**config.mk**
```make
export PLATFORM = asap7
export DESIGN_NAME = uart_tx_fifo_flat
export DESIGN_NICKNAME = d
export VERILOG_FILES = /design/src/rtl/uart_tx_fifo_pkg.sv /design/src/rtl/uart_tx_fifo_if.sv /design/src/rtl/uart_tx_fifo_sync_fifo.sv /design/src/rtl/uart_tx_fifo.sv /design/src/flat_wrapper.sv
export SDC_FILE = /design/constraint.sdc
export NUM_CORES = 1
export LEC_CHECK = 0
export BUFFER_PORTS_ARGS = -buffer_cell BUFx2_ASAP7_75t_R
export CORE_MARGIN = 1
export CORE_UTILIZATION = 40
export CORNER = BC
export CTS_CLUSTER_SIZE = 28
export DETAILED_ROUTE_END_ITERATION = 7
export GPL_ROUTABILITY_DRIVEN = 1
export HOLD_SLACK_MARGIN = 6.0
export PLACE_DENSITY_LB_ADDON = 0.25
export SLEW_MARGIN = 25
export SYNTH_ARGS = -nofsm -noshare
export SYNTH_HDL_FRONTEND = slang
export SYNTH_HIERARCHICAL = 1
export SYNTH_MINIMUM_KEEP_SIZE = 0
export SYNTH_SLANG_ARGS = --single-unit
export TNS_END_PERCENT = 50
```
**constraint.sdc**
```tcl
# times in ps, capacitances in fF
create_clock -name clk -period 521 [get_ports clk]
set_input_delay 26.05 -clock clk [delete_from_list [all_inputs] [get_ports clk]]
set_output_delay 26.05 -clock clk [all_outputs]
set_load 2 [all_outputs]
```
**src/rtl/uart_tx_fifo_pkg.sv**
```systemverilog
// ============================================================================
//  Module   : uart_tx_fifo_pkg
//  Desc     : Shared UART definitions: data width, FSM state encoding, line helper.
//  Revision : 1.0 - initial release
// ============================================================================
`default_nettype none
`timescale 1ns/1ps

package uart_tx_fifo_pkg;

    localparam int c_data_w = 8;

    typedef enum logic [1:0] {
        S_IDLE  = 2'd0,
        S_START = 2'd1,
        S_DATA  = 2'd2,
        S_STOP  = 2'd3
    } tx_state_e;

    // Serial line level implied by the current frame phase.
    function automatic logic tx_line(input tx_state_e st, input logic data_bit);
        case (st)
            S_START: return 1'b0;
            S_DATA:  return data_bit;
            default: return 1'b1;
        endcase
    endfunction

endpackage

`default_nettype wire

```
**src/rtl/uart_tx_fifo_if.sv**
```systemverilog
// ============================================================================
//  Module   : uart_tx_fifo_if
//  Desc     : Bus-side interface of the UART transmitter (write port + status).
//  Revision : 1.0 - initial release
// ============================================================================
`default_nettype none
`timescale 1ns/1ps

interface uart_tx_fifo_if #(
    parameter int DIV_W   = 16,
    parameter int FIFO_AW = 4
) ();
    import uart_tx_fifo_pkg::*;

    logic [DIV_W-1:0]    divider;
    logic [c_data_w-1:0] wdata;
    logic                wr;
    logic                full;
    logic                empty;
    logic [FIFO_AW:0]    level;
    logic                ovf;
    logic                busy;
    logic                txd;

    modport master (
        output divider, wdata, wr,
        input  full, empty, level, ovf, busy, txd
    );

    modport slave (
        input  divider, wdata, wr,
        output full, empty, level, ovf, busy, txd
    );

endinterface

`default_nettype wire

```
**src/rtl/uart_tx_fifo_sync_fifo.sv**
```systemverilog
// ============================================================================
//  Module   : uart_tx_fifo_sync_fifo
//  Desc     : Single-clock show-ahead FIFO with registered full/empty/level.
//  Revision : 1.0 - initial release
// ============================================================================
`default_nettype none
`timescale 1ns/1ps

module uart_tx_fifo_sync_fifo #(
    parameter int DW = 8,
    parameter int AW = 4
) (
    input  wire          clk,
    input  wire          reset,
    input  wire          wr_en,
    input  wire [DW-1:0] wr_data,
    input  wire          rd_en,
    output logic [DW-1:0] rd_data,
    output logic          full,
    output logic          empty,
    output logic [AW:0]   level
);

    localparam int c_depth = 1 << AW;

    logic [DW-1:0] mem [c_depth];
    logic [AW-1:0] wptr_q, wptr_d;
    logic [AW-1:0] rptr_q, rptr_d;
    logic [AW:0]   cnt_q, cnt_d;
    logic          full_q, full_d;
    logic          empty_q, empty_d;
    logic          do_wr;
    logic          do_rd;

    // Flags come from the registered state so a pop in the same cycle never
    // opens room for a write that was presented while full.
    always_comb begin
        do_wr  = wr_en && !full_q;
        do_rd  = rd_en && !empty_q;
        wptr_d = do_wr ? wptr_q + 1'b1 : wptr_q;
        rptr_d = do_rd ? rptr_q + 1'b1 : rptr_q;
        case ({do_wr, do_rd})
            2'b10:   cnt_d = cnt_q + 1'b1;
            2'b01:   cnt_d = cnt_q - 1'b1;
            default: cnt_d = cnt_q;
        endcase
        full_d  = (cnt_d == (AW+1)'(c_depth));
        empty_d = (cnt_d == '0);
    end

    always_ff @(posedge clk or posedge reset) begin
        if (reset) begin
            wptr_q  <= '0;
            rptr_q  <= '0;
            cnt_q   <= '0;
            full_q  <= 1'b0;
            empty_q <= 1'b1;
        end else begin
            wptr_q  <= wptr_d;
            rptr_q  <= rptr_d;
            cnt_q   <= cnt_d;
            full_q  <= full_d;
            empty_q <= empty_d;
        end
    end

    always_ff @(posedge clk) begin
        if (do_wr) begin
            mem[wptr_q] <= wr_data;
        end
    end

    assign rd_data = mem[rptr_q];
    assign full    = full_q;
    assign empty   = empty_q;
    assign level   = cnt_q;

endmodule

`default_nettype wire

```
**src/rtl/uart_tx_fifo.sv**
```systemverilog
// ============================================================================
//  Module   : uart_tx_fifo
//  Desc     : UART 8N1 transmitter (LSB first) fed by a write-side FIFO.
//  Revision : 1.0 - initial release
// ============================================================================
`default_nettype none
`timescale 1ns/1ps

module uart_tx_fifo
    import uart_tx_fifo_pkg::*;
#(
    parameter int DIV_W   = 16,
    parameter int FIFO_AW = 4
) (
    input  wire           clk,
    input  wire           reset,
    uart_tx_fifo_if.slave bus
);

    tx_state_e           state_q, state_d;
    logic [c_data_w-1:0] shift_q, shift_d;
    logic [DIV_W-1:0]    div_q, div_d;
    logic [DIV_W-1:0]    baud_q, baud_d;
    logic [2:0]          bit_q, bit_d;
    logic                txd_q, txd_d;
    logic                busy_q, busy_d;
    logic                ovf_q, ovf_d;

    logic                pop;
    logic [c_data_w-1:0] fifo_rdata;
    logic                fifo_full;
    logic                fifo_empty;
    logic [FIFO_AW:0]    fifo_level;

    uart_tx_fifo_sync_fifo #(
        .DW (c_data_w),
        .AW (FIFO_AW)
    ) u_fifo (
        .clk     (clk),
        .reset   (reset),
        .wr_en   (bus.wr),
        .wr_data (bus.wdata),
        .rd_en   (pop),
        .rd_data (fifo_rdata),
        .full    (fifo_full),
        .empty   (fifo_empty),
        .level   (fifo_level)
    );

    // Each phase lasts div_q+1 cycles: baud counts down and the phase
    // advances when it reaches zero. The divider is captured only on a pop.
    always_comb begin
        state_d = state_q;
        shift_d = shift_q;
        div_d   = div_q;
        baud_d  = baud_q;
        bit_d   = bit_q;
        pop     = 1'b0;
        case (state_q)
            S_IDLE: begin
                if (!fifo_empty) begin
                    pop     = 1'b1;
                    shift_d = fifo_rdata;
                    div_d   = bus.divider;
                    baud_d  = bus.divider;
                    bit_d   = 3'd0;
                    state_d = S_START;
                end
            end
            S_START: begin
                if (baud_q == '0) begin
                    baud_d  = div_q;
                    state_d = S_DATA;
                end else begin
                    baud_d  = baud_q - 1'b1;
                end
            end
            S_DATA: begin
                if (baud_q == '0) begin
                    baud_d  = div_q;
                    shift_d = shift_q >> 1;
                    bit_d   = bit_q + 3'd1;
                    if (bit_q == 3'd7) begin
                        state_d = S_STOP;
                    end
                end else begin
                    baud_d  = baud_q - 1'b1;
                end
            end
            S_STOP: begin
                if (baud_q == '0) begin
                    if (!fifo_empty) begin
                        pop     = 1'b1;
                        shift_d = fifo_rdata;
                        div_d   = bus.divider;
                        baud_d  = bus.divider;
                        bit_d   = 3'd0;
                        state_d = S_START;
                    end else begin
                        state_d = S_IDLE;
                    end
                end else begin
                    baud_d  = baud_q - 1'b1;
                end
            end
            default: begin
                state_d = S_IDLE;
            end
        endcase
    end

    // Registered outputs trail the state by one cycle, so txd and busy stay
    // aligned with each other over the whole frame.
    always_comb begin
        txd_d  = tx_line(state_q, shift_q[0]);
        busy_d = (state_q != S_IDLE) || !fifo_empty;
        ovf_d  = bus.wr && fifo_full;
    end

    always_ff @(posedge clk or posedge reset) begin
        if (reset) begin
            state_q <= S_IDLE;
            shift_q <= '0;
            div_q   <= '0;
            baud_q  <= '0;
            bit_q   <= 3'd0;
            txd_q   <= 1'b1;
            busy_q  <= 1'b0;
            ovf_q   <= 1'b0;
        end else begin
            state_q <= state_d;
            shift_q <= shift_d;
            div_q   <= div_d;
            baud_q  <= baud_d;
            bit_q   <= bit_d;
            txd_q   <= txd_d;
            busy_q  <= busy_d;
            ovf_q   <= ovf_d;
        end
    end

    assign bus.full  = fifo_full;
    assign bus.empty = fifo_empty;
    assign bus.level = fifo_level;
    assign bus.ovf   = ovf_q;
    assign bus.busy  = busy_q;
    assign bus.txd   = txd_q;

endmodule

`default_nettype wire
```
**src/flat_wrapper.sv**
```systemverilog
// flat-port wrapper written by rule: the top's interface ports become plain ports
module uart_tx_fifo_flat import uart_tx_fifo_pkg::*;
#(
    parameter int DIV_W   = 16,
    parameter int FIFO_AW = 4
)
  (clk, reset, bus_divider, bus_wdata, bus_wr, bus_full, bus_empty, bus_level, bus_ovf, bus_busy, bus_txd);
  uart_tx_fifo_if #(.DIV_W(DIV_W), .FIFO_AW(FIFO_AW)) bus_i ();
  input  wire clk;
  input  wire reset;
  input wire logic [$bits(bus_i.divider)-1:0] bus_divider;
  input wire logic [$bits(bus_i.wdata)-1:0] bus_wdata;
  input wire logic [$bits(bus_i.wr)-1:0] bus_wr;
  output wire logic [$bits(bus_i.full)-1:0] bus_full;
  output wire logic [$bits(bus_i.empty)-1:0] bus_empty;
  output wire logic [$bits(bus_i.level)-1:0] bus_level;
  output wire logic [$bits(bus_i.ovf)-1:0] bus_ovf;
  output wire logic [$bits(bus_i.busy)-1:0] bus_busy;
  output wire logic [$bits(bus_i.txd)-1:0] bus_txd;
  assign bus_i.divider = bus_divider;
  assign bus_i.wdata = bus_wdata;
  assign bus_i.wr = bus_wr;
  assign bus_full = bus_i.full;
  assign bus_empty = bus_i.empty;
  assign bus_level = bus_i.level;
  assign bus_ovf = bus_i.ovf;
  assign bus_busy = bus_i.busy;
  assign bus_txd = bus_i.txd;
  uart_tx_fifo #(.DIV_W(DIV_W), .FIFO_AW(FIFO_AW)) u_core (.clk(clk), .reset(reset), .bus(bus_i));
endmodule
```
======== Word level (Yosys, flattened, before mapping) ========
Memories as Yosys holds them, arrays and structs flattened.
Cells that the tools add are included.
storage, ports and cells
  ROM bits ................................ 0
  memories ................................ 1
  register bits after elaboration ......... 63
  word-level logic and storage cells ...... 77
  memory bits (writable) .................. 128
  latch bits .............................. 0
  input bits .............................. 27
  output and inout port bits .............. 10
operators by class
  reduce and logical (&&, ||, !) cells .... 16
  $mul .................................... 0
  multiplexer cells ....................... 29
  div/mod/pow operators ................... 0
  shift operators ......................... 0
  $add $sub $neg .......................... 6
  eq/ne operators ......................... 12
  magnitude comparators ................... 0
  bitwise logic cells ..................... 0
memory list
  memory             depth  width  rd ports  clocked after Yosys merged registers in  write ports  RTL line                      text
  u_core.u_fifo.mem  16     8      1         0                                        1            uart_tx_fifo_sync_fifo.sv:26  logic [DW-1:0] mem [c_depth];
operators with widths
  kind                   number
  $mux 16                5
  $pmux 16 s3            1
  $pmux 16 s2            1
  $mux 8                 3
  $pmux 8 s3             1
  $logic_not 16->1       1
  $sub 16x1->16 const B  1
  $mux 2                 5
  $pmux 5 s2             1
  $mux 3                 3
  $pmux 3 s3             1
  $add 4x1->4 const B    2
  $ne 2x1->1 const B     4
  $pmux 2 s4             1
  $eq 2x2->1 const B     3
  $add 5x1->5 const B    1
  $eq 5x5->1 const B     1
  $logic_not 5->1        1
  $mux 1                 5
  $reduce_and 5->1       1
  $sub 5x1->5 const B    1
  $eq 2x1->1 const B     2
  $pmux 1 s2             2
  $reduce_bool 2->1      2
  other kinds (11)       14

======== Depth between registers and ports, before layout ========
Gate-level depths: netlist of run 1.
  depth in word-level cells ............... 7
  mapped depth ............................ 14
  mapped depth without buffers ............ 12

======== By module ========
The synthesis of run 1 kept the hierarchy.
modules (own cells, without submodules)
  module                  times used  cells an instance  area each (µm²)  seq. area each (µm²)
  uart_tx_fifo_sync_fifo  1           774                101.593          43.011
  uart_tx_fifo            1           288                41.728           18.196

======== Worst setup path after synthesis of run 1 ========
Ideal clock, no wire load.
  path type ............................... reg-to-reg
  from .................................... reg u_core.baud_q[2]
  to ...................................... reg u_core.u_fifo.full_q (netlist: u_core/u_fifo/full)
  arrival time ............................ 331.6 ps
  path buffers ............................ 1
  period minus slack after synthesis ...... 346.4 ps
  slack ................................... 174.6 ps
  stages on the path, launching flop included .. 14
  data required time ...................... 506.2 ps
  library setup time ...................... 14.8 ps
  cell sequence ........................... DFFASRHQNx1 -> AND5x2 -> AND3x1 -> AO21x1 -> AND2x4 -> BUFx6f -> AND2x2 -> AND2x2 -> FAx1 -> AND5x1 -> AOI21x1 -> XNOR2x1 -> INVx2 -> AND3x1
on the way
  longest elaborated chain between the ends .. 7
  elaborated cells on any way between the ends .. 8
  those cells by class .................... eq/ne: 3; mux: 3; reduce/logical: 2
ends and longest elaborated chain
  element                                   RTL line                      text
  start: declaration                        uart_tx_fifo.sv:23            logic [DIV_W-1:0] baud_q, baud_d;
  start signal: assignment                  uart_tx_fifo.sv:134           baud_q <= baud_d;
  $logic_not 16->1 *                        uart_tx_fifo.sv:91            if (baud_q == '0) begin
  $mux 1 *                                  uart_tx_fifo.sv:91
  $pmux 1 s2 *                              uart_tx_fifo.sv:59            case (state_q)
  via u_core.pop                            uart_tx_fifo.sv:29            logic pop;
  $logic_and 1x1->1 *                       uart_tx_fifo_sync_fifo.sv:39  do_rd = rd_en && !empty_q;
  $eq 2x1->1 or $eq 2x2->1 (tied branches)  uart_tx_fifo_sync_fifo.sv:42  case ({do_wr, do_rd})
  $pmux 5 s2 *                              uart_tx_fifo_sync_fifo.sv:42
  via u_core.u_fifo.cnt_d[4]                uart_tx_fifo_sync_fifo.sv:29  logic [AW:0] cnt_q, cnt_d;
  $eq 5x5->1 *                              uart_tx_fifo_sync_fifo.sv:47  full_d = (cnt_d == (AW+1)'(c_depth));
  via u_core.u_fifo.full_d                  uart_tx_fifo_sync_fifo.sv:30  logic full_q, full_d;
  end signal: assignment                    uart_tx_fifo_sync_fifo.sv:62  full_q <= full_d;
  end: declaration                          uart_tx_fifo_sync_fifo.sv:30
The timed path passes the listed nets; every way through them passes the cells marked *.
A chain may end at the register's enable or synchronous reset.

======== Final worst setup path of run 1 ========
  from .................................... reg u_core.state_q[0]
  to ...................................... reg u_core.u_fifo.full_q (netlist: u_core/u_fifo/full)
on the way
  longest elaborated chain between the ends .. 6
  elaborated cells on any way between the ends .. 8
  those cells by class .................... eq/ne: 4; mux: 2; reduce/logical: 2
ends and longest elaborated chain
  element                                        RTL line                      text
  start: declaration                             uart_tx_fifo.sv:20            tx_state_e state_q, state_d;
  start signal: assignment                       uart_tx_fifo.sv:131           state_q <= state_d;
  $eq 2x2->1 or $logic_not 2->1 (tied branches)  uart_tx_fifo.sv:59
  $pmux 1 s2 *                                   uart_tx_fifo.sv:59
  $logic_and 1x1->1 *                            uart_tx_fifo_sync_fifo.sv:39
  $eq 2x1->1 or $eq 2x2->1 (tied branches)       uart_tx_fifo_sync_fifo.sv:42
  $pmux 5 s2 *                                   uart_tx_fifo_sync_fifo.sv:42
  via u_core.u_fifo.cnt_d[4]                     uart_tx_fifo_sync_fifo.sv:29
  $eq 5x5->1 *                                   uart_tx_fifo_sync_fifo.sv:47
  via u_core.u_fifo.full_d                       uart_tx_fifo_sync_fifo.sv:30
Marks and branches as above.

==> reports/results.txt, run 1 <==
Initial core utilization = 40.7%
Hold slack = 8.13 ps
Sequential area share after synthesis = 42.7%
Per-cell routed wire length = 2.20 µm
Num CTS Buffers = 17
Initial DRC count = 188
Main synth FF type = DFFHQNx1
NumNets Final = 1189
Max_cap viols = 0
Worst Setup SP = u_core/state_q[0]
Post-synth ARST share = 33.0%
DR vias/cell = 7.32
Detailed Routing Iterations Pass 1 = 4
Register Area = 61.2 µm²
I/O Pins = 37
Global-route wire length before repair = 4500 µm
Post-synthesis adder-cell area fraction = 0.142%
Area of the multi-input gates = 68.3 µm²
Compound-cell area share of the yosys netlist = 23.9%
Max_slew headroom = 48.7%
RSZ-0062 raised after global routing = false
Worst Path Arrival = 449 ps
Maximum clock insertion buffer count = 2
Main area contributors after synthesis = DFFHQNx1 26%, DFFASRHQNx1 17%, NAND2x1 9.3%, OA21x2 7.8%, OA211x2 6.3%
Worst R2R End = u_core/u_fifo/full
Diodes inserted = 0
FP Rows = 69
TritonCTS clock tree = done
Simple-gate share of the synthesized area = 21.3%
Largest net degree at the start of global routing = 84
Start of the worst register-to-register path = u_core/state_q[0]
Yosys top cell area share = 26.0%
Synth Cell Area = 143 µm²
Reg2reg path depth = 12
Cell total after placement = 1223
DRT antenna net count = 0
Area grow syn2layout = 8.43%
Fill count = 1751
Die ar. = 438 µm²
Mapped Avg Cell Area = 0.135 µm²
Worst-path clk slew = 14 ps
Post-synthesis cell count = 1062
Sink Count = 191
Die height = 20.9 µm
Cell taking the most area after synthesis = DFFHQNx1
Kind of critical path = flop to flop
Top cells by count, synth = 153 x NAND2x1, 128 x DFFHQNx1, 111 x INVx1, 109 x OA21x2, 88 x AO21x1
Skew final = 5.48 ps
Placer Congestion = 0.547
Root Driver = BUFx4
Count leader, synth = NAND2x1
Total track usage = 8.11%
Main combinational cell family by area after synthesis = compound AO/OA/AOI/OAI gates
Crit. End Element = flop
Critical path startpoint category = flop
Status = completed
Core ar. = 352 µm²
DR vias = 9599
Crit Path Max Fanout = 19
Final Max Slew Viols = 0
Port bufs = 36
Number of global-route vias before repair = 8439
Worst VDD drop = 4.38 mV
DRC viols = 0
Pwr Density = 16400 nW/µm²
Worst EP required = 571 ps
Xor and xnor fraction of the mapped netlist area = 2.26%
Final TNS setup = 0 ps
DPL Wire Length = 1840 µm
Setup bufs post-CTS = 0
Setup violations, final = 0
FMAX = 2510 MHz
Min Tclk post-route = 399 ps
Clk Latency, worst-skew pair = 66 ps
Worst Hold Class = primary input to flop
Distinct cells, synth = 47
Layout cell share with drive strength beyond 1 = 33.2%
Worst slew pin tran = 164 ps
Register-to-Register Setup Slack = 122 ps
Die span in x = 20.9 µm
GR Overflow Total = 0
Final wirelength = 2890 µm
Endpoints failing hold = 0
Crit path to = u_core/u_fifo/full
CTS H-tree lvls = 4
Yosys warns = 34
Final cell count without fillers = 1312
#FFs+latches synth = 191
Pleak = 89.3 nW
Final period utilization = 76.6%
[area by class of cell]
type | instances | share of cell area (%)
Multi-Input combinational cell | 675 | 43.9
Clock inverter | 13 | 1.43
Timing Repair Buffer | 98 | 4.89
Clock buffer | 19 | 2.73
Inverter | 115 | 3.28
Tie cell | 63 | 1.77
Sequential cell | 191 | 39.4
Tap cell | 138 | 2.59
[routing by layer]
| layer | GRT usage [%] | vias up | wire [µm] |
|---|---|---|---|
| M1 | - | 3725 | - |
| M2 | 20.0 | 5413 | 1240 |
| M3 | 15.8 | 422 | 1390 |
| M4 | 2.17 | 39 | 213 |
| M5 | 1.60 | 0 | 47 |
| M6 | 0 | 0 | 0 |
| M7 | 0 | - | 0 |
[power breakdown]
part,total (W),switching (W),internal [W]
logic,0.000932,0.000392,0.000541
registers,0.00112,0.000193,0.000928
clock network,0.000493,0.000240,0.000253
total,0.00255,0.000825,0.00172
[flip-flops by register name, summed over array words and instances (netlist names), 2 cells and up]
| register | count |
|---|---|
| u_core/shift_q | 8 |
| u_core/u_fifo/rptr_q | 4 |
| u_core/u_fifo/wptr_q | 4 |
| u_core/baud_q | 16 |
| u_core/state_q | 2 |
| u_core/bit_q | 3 |
| u_core/u_fifo/mem | 128 |
| u_core/u_fifo/level | 5 |
| u_core/div_q | 16 |
[stage by stage]
step | area (µm²) | worst slack, ps | utilization (%) | total power (W)
finish | 155 | 122 | 44.1 | 0.00255
detailed placement | 145 | 130 | 41.0 | 0.00206
global placement | 145 | 135 | 41.0 | 0.00205
floorplan | 146 | 175 | - | 0.00202
global route | 155 | 111 | 44.1 | 0.00263
CTS | 155 | 126 | 43.9 | 0.00255
[logic make-up after synthesis]
group                      count (synthesis)
and+or+nand+nor                          331
AOI/OAI and AO/OA                        323
buffers and inverters                    194
DFF                                      191
xor gates and xnor gates                  20
other                                      2
adders and majority gates                  1
[critical path, cell delays in order, from the launching register on]
cell	delay [ps]
DFFASRHQNx1	68
XNOR2x1	28
AND5x1	26
AO21x1	41
AND2x4	36
AND2x2	27
AND2x2	21
FAx1	39
AND5x1	38
AOI21x1	10
XNOR2x1	19
INVx2	7
AND3x1	18
[cells in the final DEF (no fill, tap or decap), types with 6 or more instances in the layout]
master         n
INVx1        111
BUFx2         91
OR3x1         32
AND2x2        15
AO221x1        6
OR4x1         12
OR2x2          6
AND3x1        27
OA211x2       77
DFFASRHQNx1   63
NAND2x1      153
OA33x2         8
AO21x1        88
XNOR2x2       16
DFFHQNx1     128
TIEHIx1       63
OA21x2       109
BUFx10        18
AND4x1        10
AOI21x1       15
NOR2x1        56
[worst min path at each step]
stage	from	to	slack [ps]	cells past startpoint
6_report	bus_wdata[0]	u_core/u_fifo/mem[0][0]	8	3
5_1_grt	bus_wdata[5]	u_core/u_fifo/mem[2][5]	6	3
4_1_cts	bus_divider[4]	u_core/baud_q[4]	6	4
3_5_place_dp	u_core/shift_q[1]	u_core/shift_q[1]	39	1
3_3_place_gp	u_core/shift_q[3]	u_core/shift_q[3]	39	1
2_1_floorplan	bus_wr	u_core/bus.ovf	28	1
[what timing repair did]
action,4_1_cts,5_1_grt
resized for setup,0,0
hold endpoints to repair,176,7
hold buffers,51,4
(Power assumes the default switching activity.)
==> run 2, diff against run 1 <==
ABC_AREA = 1   (was unset)
clock period = 350 ps   (was 521 ps; I/O delays follow)
==> run 2 against run 1 <==
  * Register-to-register slack got worse by 100 ps
  * Setup slack got worse by 100 ps
  * Count of clock-buffer cells in the layout stayed put
  * Non-clock buffer count is 66 higher
  * Highest routed layer unchanged
  * Sequential power grew 57%
  * Clock power increased by 49%
  * Via count is 2.9% higher
  * Critical endpoint unchanged
  * Sequential share of layout area shrank 2.5 points
  * Global-route usage fell by 0.057 points
  * Final area rose by 6.8%
  * Clock skew up 2.3 ps
  * Power grew 110%
==> reports/results.txt, run 2 <==
Worst Path Arrival = 383 ps
Max_slew headroom = 49.5%
Fill count = 1789
Count leader, synth = NAND2x1
Commonest non-fill, non-tap cell in the layout = NAND2x1
Pleak = 91.8 nW
Number of global-route vias before repair = 8800
DRT antenna net count = 0
I/O Pins = 37
Cell area after layout = 166 µm²
Finished Core Util = 46.2%
DR vias/cell = 6.90
DR vias = 9882
CP max stage delay = 56 ps
Initial DRC count = 163
Layout cell share with drive strength beyond 1 = 31.2%
Maximum clock insertion buffer count = 2
Diodes inserted = 0
Per-cell routed wire length = 2.00 µm
Crit. End Element = flop
Max FFs per register = 128
Distinct cells, synth = 35
Area after DPL = 152 µm²
Final TNS setup = 0 ps
Area grow syn2layout = 14.0%
Cell taking the most area after synthesis = DFFHQNx1
Main synth FF type = DFFHQNx1
Area of the multi-input gates = 75.6 µm²
FMAX = 3000 MHz
Root Driver = BUFx4
Port bufs = 36
Biggest regs = u_core/u_fifo/mem x128, u_core/baud_q x16, u_core/div_q x16
Crit path max-delay cell type = DFFASRHQNx1
Worst slew pin tran = 162 ps
GR Overflow Total = 0
Status = completed
Mapped Avg Cell Area = 0.133 µm²
FP Rows = 70
Worst Hold Class = primary input to flop
Detailed Routing Iterations Pass 1 = 4
Die height = 21.1 µm
Global-route wire length before repair = 4480 µm
Final wirelength = 2870 µm
Skew final = 7.81 ps
Crit Path Max Fanout = 7
Min Tclk post-route = 333 ps
DPL Wire Length = 1750 µm
Final period utilization = 95.1%
DRC viols = 0
Clk Latency, worst-skew pair = 68 ps
Worst EP required = 400 ps
Final setup margin = 17.2 ps
Worst VDD drop = 7.61 mV
Critical path cell sequence = AND2x2 -> NOR2x1 -> INVx2 -> NAND2x1 -> AO21x1 -> INVx4 -> NAND2x2 -> NOR2x2 -> FAx1 -> INVx1 -> OR4x1 -> NAND2x1 -> XOR2x2 -> NOR2x1
Largest reg by FF count = u_core/u_fifo/mem
Max_cap viols = 0
Post-synth ARST share = 33.0%
Synth Cell Area = 146 µm²
Main area contributors after synthesis = DFFHQNx1 26%, DFFASRHQNx1 16%, NAND2x1 13%, AO21x1 12%, OA21x2 9.3%
#FFs+latches synth = 191
TritonCTS clock tree = done
Top cells by count, synth = 222 x NAND2x1, 205 x AO21x1, 133 x OA21x2, 128 x DFFHQNx1, 73 x INVx1
Initial core utilization = 40.5%
Sequential area share after synthesis = 42.0%
Pwr Density = 31700 nW/µm²
NumNets Final = 1308
Kind of critical path = flop to flop
Worst-path clk slew = 17 ps
Yosys warns = 34
Register Area = 61.2 µm²
Largest net degree at the start of global routing = 67
Core ar. = 359 µm²
Final Max Slew Viols = 0
CTS H-tree lvls = 4
Total track usage = 8.05%
RSZ-0062 raised after global routing = false
Die span in x = 21.1 µm
Critical path startpoint category = flop
Endpoints failing hold = 0
Post-synthesis cell count = 1096
Setup violations, final = 0
Sink Count = 191
Yosys top cell area share = 25.6%
Most frequent cells in the layout = 221 x NAND2x1, 205 x AO21x1, 138 x BUFx2
Die ar. = 444 µm²
Pre-CTS WS = 9.32 ps
Num CTS Buffers = 17
Placer Congestion = 0.554
## run 2: cell types whose count changed after synthesis, sizes merged, moves of 15 or more
cell / previous run / this run
OA211: 77 / 2
NOR2: 57 / 73
XNOR2: 18 / 3
OA21: 109 / 133
OAI21: 2 / 38
AND3: 28 / 6
BUF: 79 / 60
AO21: 93 / 205
OR3: 34 / 0
NAND2: 156 / 236
XOR2: 2 / 23
INV: 115 / 75
## run 2: metal layers
layer	GRT usage [%]	wire [µm]	up-vias
M1	-	-	3884
M4	2.09	171	54
M7	0	0	-
M5	1.58	44	0
M3	16.7	1460	345
M2	18.7	1200	5599
M6	0	0	0
## run 2: kinds of logic after synthesis
family	after synthesis	synth area share (%)
compound gates	392	26.0
xor+xnor	26	2.87
fa+ha+maj	2	0.230
buf+inv	135	6.09
flops	191	42.0
other cells	2	0.0601
simple gates	348	22.7
## run 2: area by class of cell
| class | instances | share of cell area, % |
|---|---|---|
| multi-input cells | 768 | 45.5 |
| flip-flops and latches | 191 | 36.9 |
| repair buffers | 164 | 7.50 |
| well taps | 140 | 2.46 |
| clock buffers | 19 | 2.40 |
| inverters | 75 | 2.04 |
| tie cells | 63 | 1.66 |
| clock inverters | 13 | 1.54 |
## run 2: timing repair
| action | in CTS | in global routing |
|---|---|---|
| gates resized for setup | 0 | 1 |
| endpoints found under the setup margin | 0 | 3 |
| hold buffers | 98 | 4 |
| endpoints found under the hold margin | 201 | 9 |
| setup buffers | 0 | 5 |
## run 2: power by group
part | leakage, nW | total [W] | switching, W | internal (W)
clock network | 5.25 | 0.000736 | 0.000377 | 0.000359
registers | 25.3 | 0.00176 | 0.000287 | 0.00147
logic | 61.3 | 0.00277 | 0.00139 | 0.00138
## run 2: critical path, delay by kind of cell (launching register included)
family                   cells  cell delay [ps]
adder cells (fa/ha/maj)      1               29
flip-flops                   1               56
AO/OA/AOI/OAI                1               23
AND/OR/NAND/NOR              8              138
XOR/XNOR                     1               23
buffers and inverters        3               46
## run 2: final timing paths
kind / slack, ps / to / from / depth (start not counted)
worst max-delay path: 17 / u_core/u_fifo/full / u_core/state_q[1] / 14
worst min-delay path: 10 / u_core/u_fifo/mem[2][0] / bus_wdata[0] / 4
worst max register to register: 17 / u_core/u_fifo/full / u_core/state_q[1] / 14
worst min register to register: 45 / u_core/u_fifo/mem[13][1] / u_core/u_fifo/mem[13][1] / 2
max in group asynchronous: 219 / u_core/baud_q[6] / reset / 8
min in group asynchronous: 23 / u_core/u_fifo/empty / reset / 8
## run 2: metrics by stage
stage          power [W]  instances  hold slack, ps
6_report         0.00526       1433            9.68
5_1_grt          0.00544       1433            6.13
4_1_cts          0.00526       1424            6.17
3_5_place_dp     0.00444       1294            32.1
3_3_place_gp     0.00443       1294            31.8
2_1_floorplan    0.00423       1157            18.2
==> run 3, diff against run 2 <==
clock period = 290 ps   (was 350 ps; I/O delays follow)
==> run 3 against run 2 <==
  * Wire length hardly changed
  * Worst hold slack worse by 1.2 ps
  * Power rose by 24%
  * Fmax grew 17%
  * Die area unchanged
  * Flip-flop and latch count unchanged
  * Final area is 2.4% higher
  * First-iteration DRC count fell by 25%
  * Non-clock buffer count is 35 higher
  * Clock power is 29% higher
  * Count of clock-buffer cells in the layout up 2
==> reports/results.txt, run 3 (synthesis gave the netlist of run 2 again) <==
CTS H-tree lvls = 4
Port bufs = 36
Worst-path clk slew = 15 ps
Setup violations, final = 0
FP Rows = 70
Final setup margin = 5.03 ps
Largest net degree at the start of global routing = 34
DPL Wire Length = 1810 µm
Min Tclk post-route = 285 ps
Gate power share = 53.2%
Die span in x = 21.1 µm
Worst slew pin tran = 129 ps
DR vias/cell = 6.74
I/O Pins = 37
Pwr Density = 38400 nW/µm²
Switching part of the total = 38.2%
Pleak = 95.0 nW
Overall Power = 0.00653 W
Global-route wire length before repair = 4600 µm
Maximum clock insertion buffer count = 2
TritonCTS clock tree = done
Finished Core Util = 47.3%
GR Overflow Total = 0
Final wirelength = 2870 µm
Sink Count = 191
Commonest non-fill, non-tap cell in the layout = NAND2x1
Total track usage = 8.17%
Crit Path Max Fanout = 2
DRT antenna net count = 0
Most frequent cells in the layout = 222 x NAND2x1, 204 x AO21x1, 147 x BUFx2
Biggest regs = u_core/u_fifo/mem x128, u_core/baud_q x16, u_core/div_q x16
Layout cell share with drive strength beyond 1 = 33.0%
Max_slew headroom = 59.8%
NumNets Final = 1343
Min-Delay Path Depth = 4
RSZ-0062 raised after global routing = true
DR vias = 9896
Clk Latency, worst-skew pair = 67 ps
Max_cap viols = 0
Area after DPL = 154 µm²
Kind of critical path = flop to flop
DRC viols = 0
Number of global-route vias before repair = 9207
Worst VDD drop = 8.90 mV
Reg2reg path depth = 15
Clk network pwr share = 14.6%
Fill count = 1801
Max FFs per register = 128
Detailed Routing Iterations Pass 1 = 3
Critical path startpoint category = flop
Final TNS setup = 0 ps
Placer Congestion = 0.552
Skew final = 7.36 ps
Sequential Power Share = 32.3%
Worst Hold Class = primary input to flop
Cell area after layout = 170 µm²
FMAX = 3510 MHz
Largest reg by FF count = u_core/u_fifo/mem
Die height = 21.1 µm
Worst EP required = 341 ps
Area grow syn2layout = 16.7%
Die ar. = 444 µm²
Core ar. = 359 µm²
Status = completed
Pre-CTS WS = -2.60 ps
Initial core utilization = 40.5%
Num CTS Buffers = 17
Worst Path Arrival = 336 ps
Net load switching power = 0.00249 W
Root Driver = BUFx4
Per-cell routed wire length = 1.96 µm
Cell internal pwr = 0.00403 W
Diodes inserted = 0
Initial DRC count = 122
Endpoints failing hold = 0
Final Max Slew Viols = 0
Crit. End Element = flop
Final period utilization = 98.3%
## run 3: changes by cell type in the layout (fill, tap and decap cells not counted), sizes merged
cell	change
BUF	+37
CKINVDC	+3
INV	-5
## run 3: final timing paths
kind,start,end,slack (ps)
max in group asynchronous,reset,u_core/u_fifo/empty,222
min,bus_wdata[6],u_core/u_fifo/mem[0][6],8
min in group asynchronous,reset,u_core/div_q[11],14
max reg2reg,u_core/baud_q[8],u_core/u_fifo/full,5
min reg2reg,u_core/u_fifo/mem[15][5],u_core/u_fifo/mem[15][5],45
max,u_core/baud_q[8],u_core/u_fifo/full,5
## run 3: layer usage
metal / routed length, µm / share of wire (%) / vias to the layer above / global-route usage [%]
M4: 152 / 5.3 / 47 / 1.95
M5: 49 / 1.7 / 0 / 1.56
M1: - / - / 3954 / -
M2: 1230 / 43 / 5575 / 19.3
M7: 0 / 0 / - / 0
M6: 0 / 0 / 0 / 0
M3: 1440 / 50 / 320 / 16.9
## run 3: power groups by stage
stage / clock, W / combinational, W / sequential, W
6_report: 0.000952 / 0.00347 / 0.00210
3_3_place_gp: 0 / 0.00331 / 0.00214
2_1_floorplan: 0 / 0.00298 / 0.00212
5_1_grt: 0.000991 / 0.00363 / 0.00213
3_5_place_dp: 0 / 0.00333 / 0.00214
4_1_cts: 0.000962 / 0.00346 / 0.00211
## run 3: layout make-up
class / instances / area, µm² / area share (%)
Sequential cell: 191 / 61.2 / 36.0
Clock inverter: 11 / 2.96 / 1.74
Multi-Input combinational cell: 768 / 75.5 / 44.4
Tap cell: 140 / 4.08 / 2.40
Inverter: 75 / 3.40 / 2.00
Timing Repair Buffer: 199 / 15.3 / 9.02
Clock buffer: 21 / 4.71 / 2.77
Tie cell: 63 / 2.76 / 1.62
## run 3: through the flow
stage / instances / hold WS [ps]
after detailed placement: 1321 / 25.5
after CTS: 1464 / 6.13
final: 1468 / 8.48
after floorplan: 1157 / 15.2
after global routing: 1468 / 6.63
after global placement: 1321 / 25.4
## run 3: repair_timing
| action | CTS | global route |
|---|---|---|
| gates resized for setup | 1 | 0 |
| cloned | 0 | 0 |
| pin swaps | 0 | 10 |
| setup endpoints to repair | 3 | 3 |
| endpoints found under the hold margin | 228 | 2 |
| hold buffers | 110 | 1 |
| setup buffers | 1 | 3 |
## run 3: worst max-delay path: stages (launching register included)
cell and delay (ps):
DFFASRHQNx1 50, NAND2x2 15, NOR2x1 11, NAND2x1 18, NOR2x2 12, NAND2x2 11, AO21x2 21, INVx5 6
NAND2x2 11, NOR2x2 10, FAx1 20, INVx1 13, OR4x1 26, NAND2x1 14, XOR2x2 22, NOR2x1 7
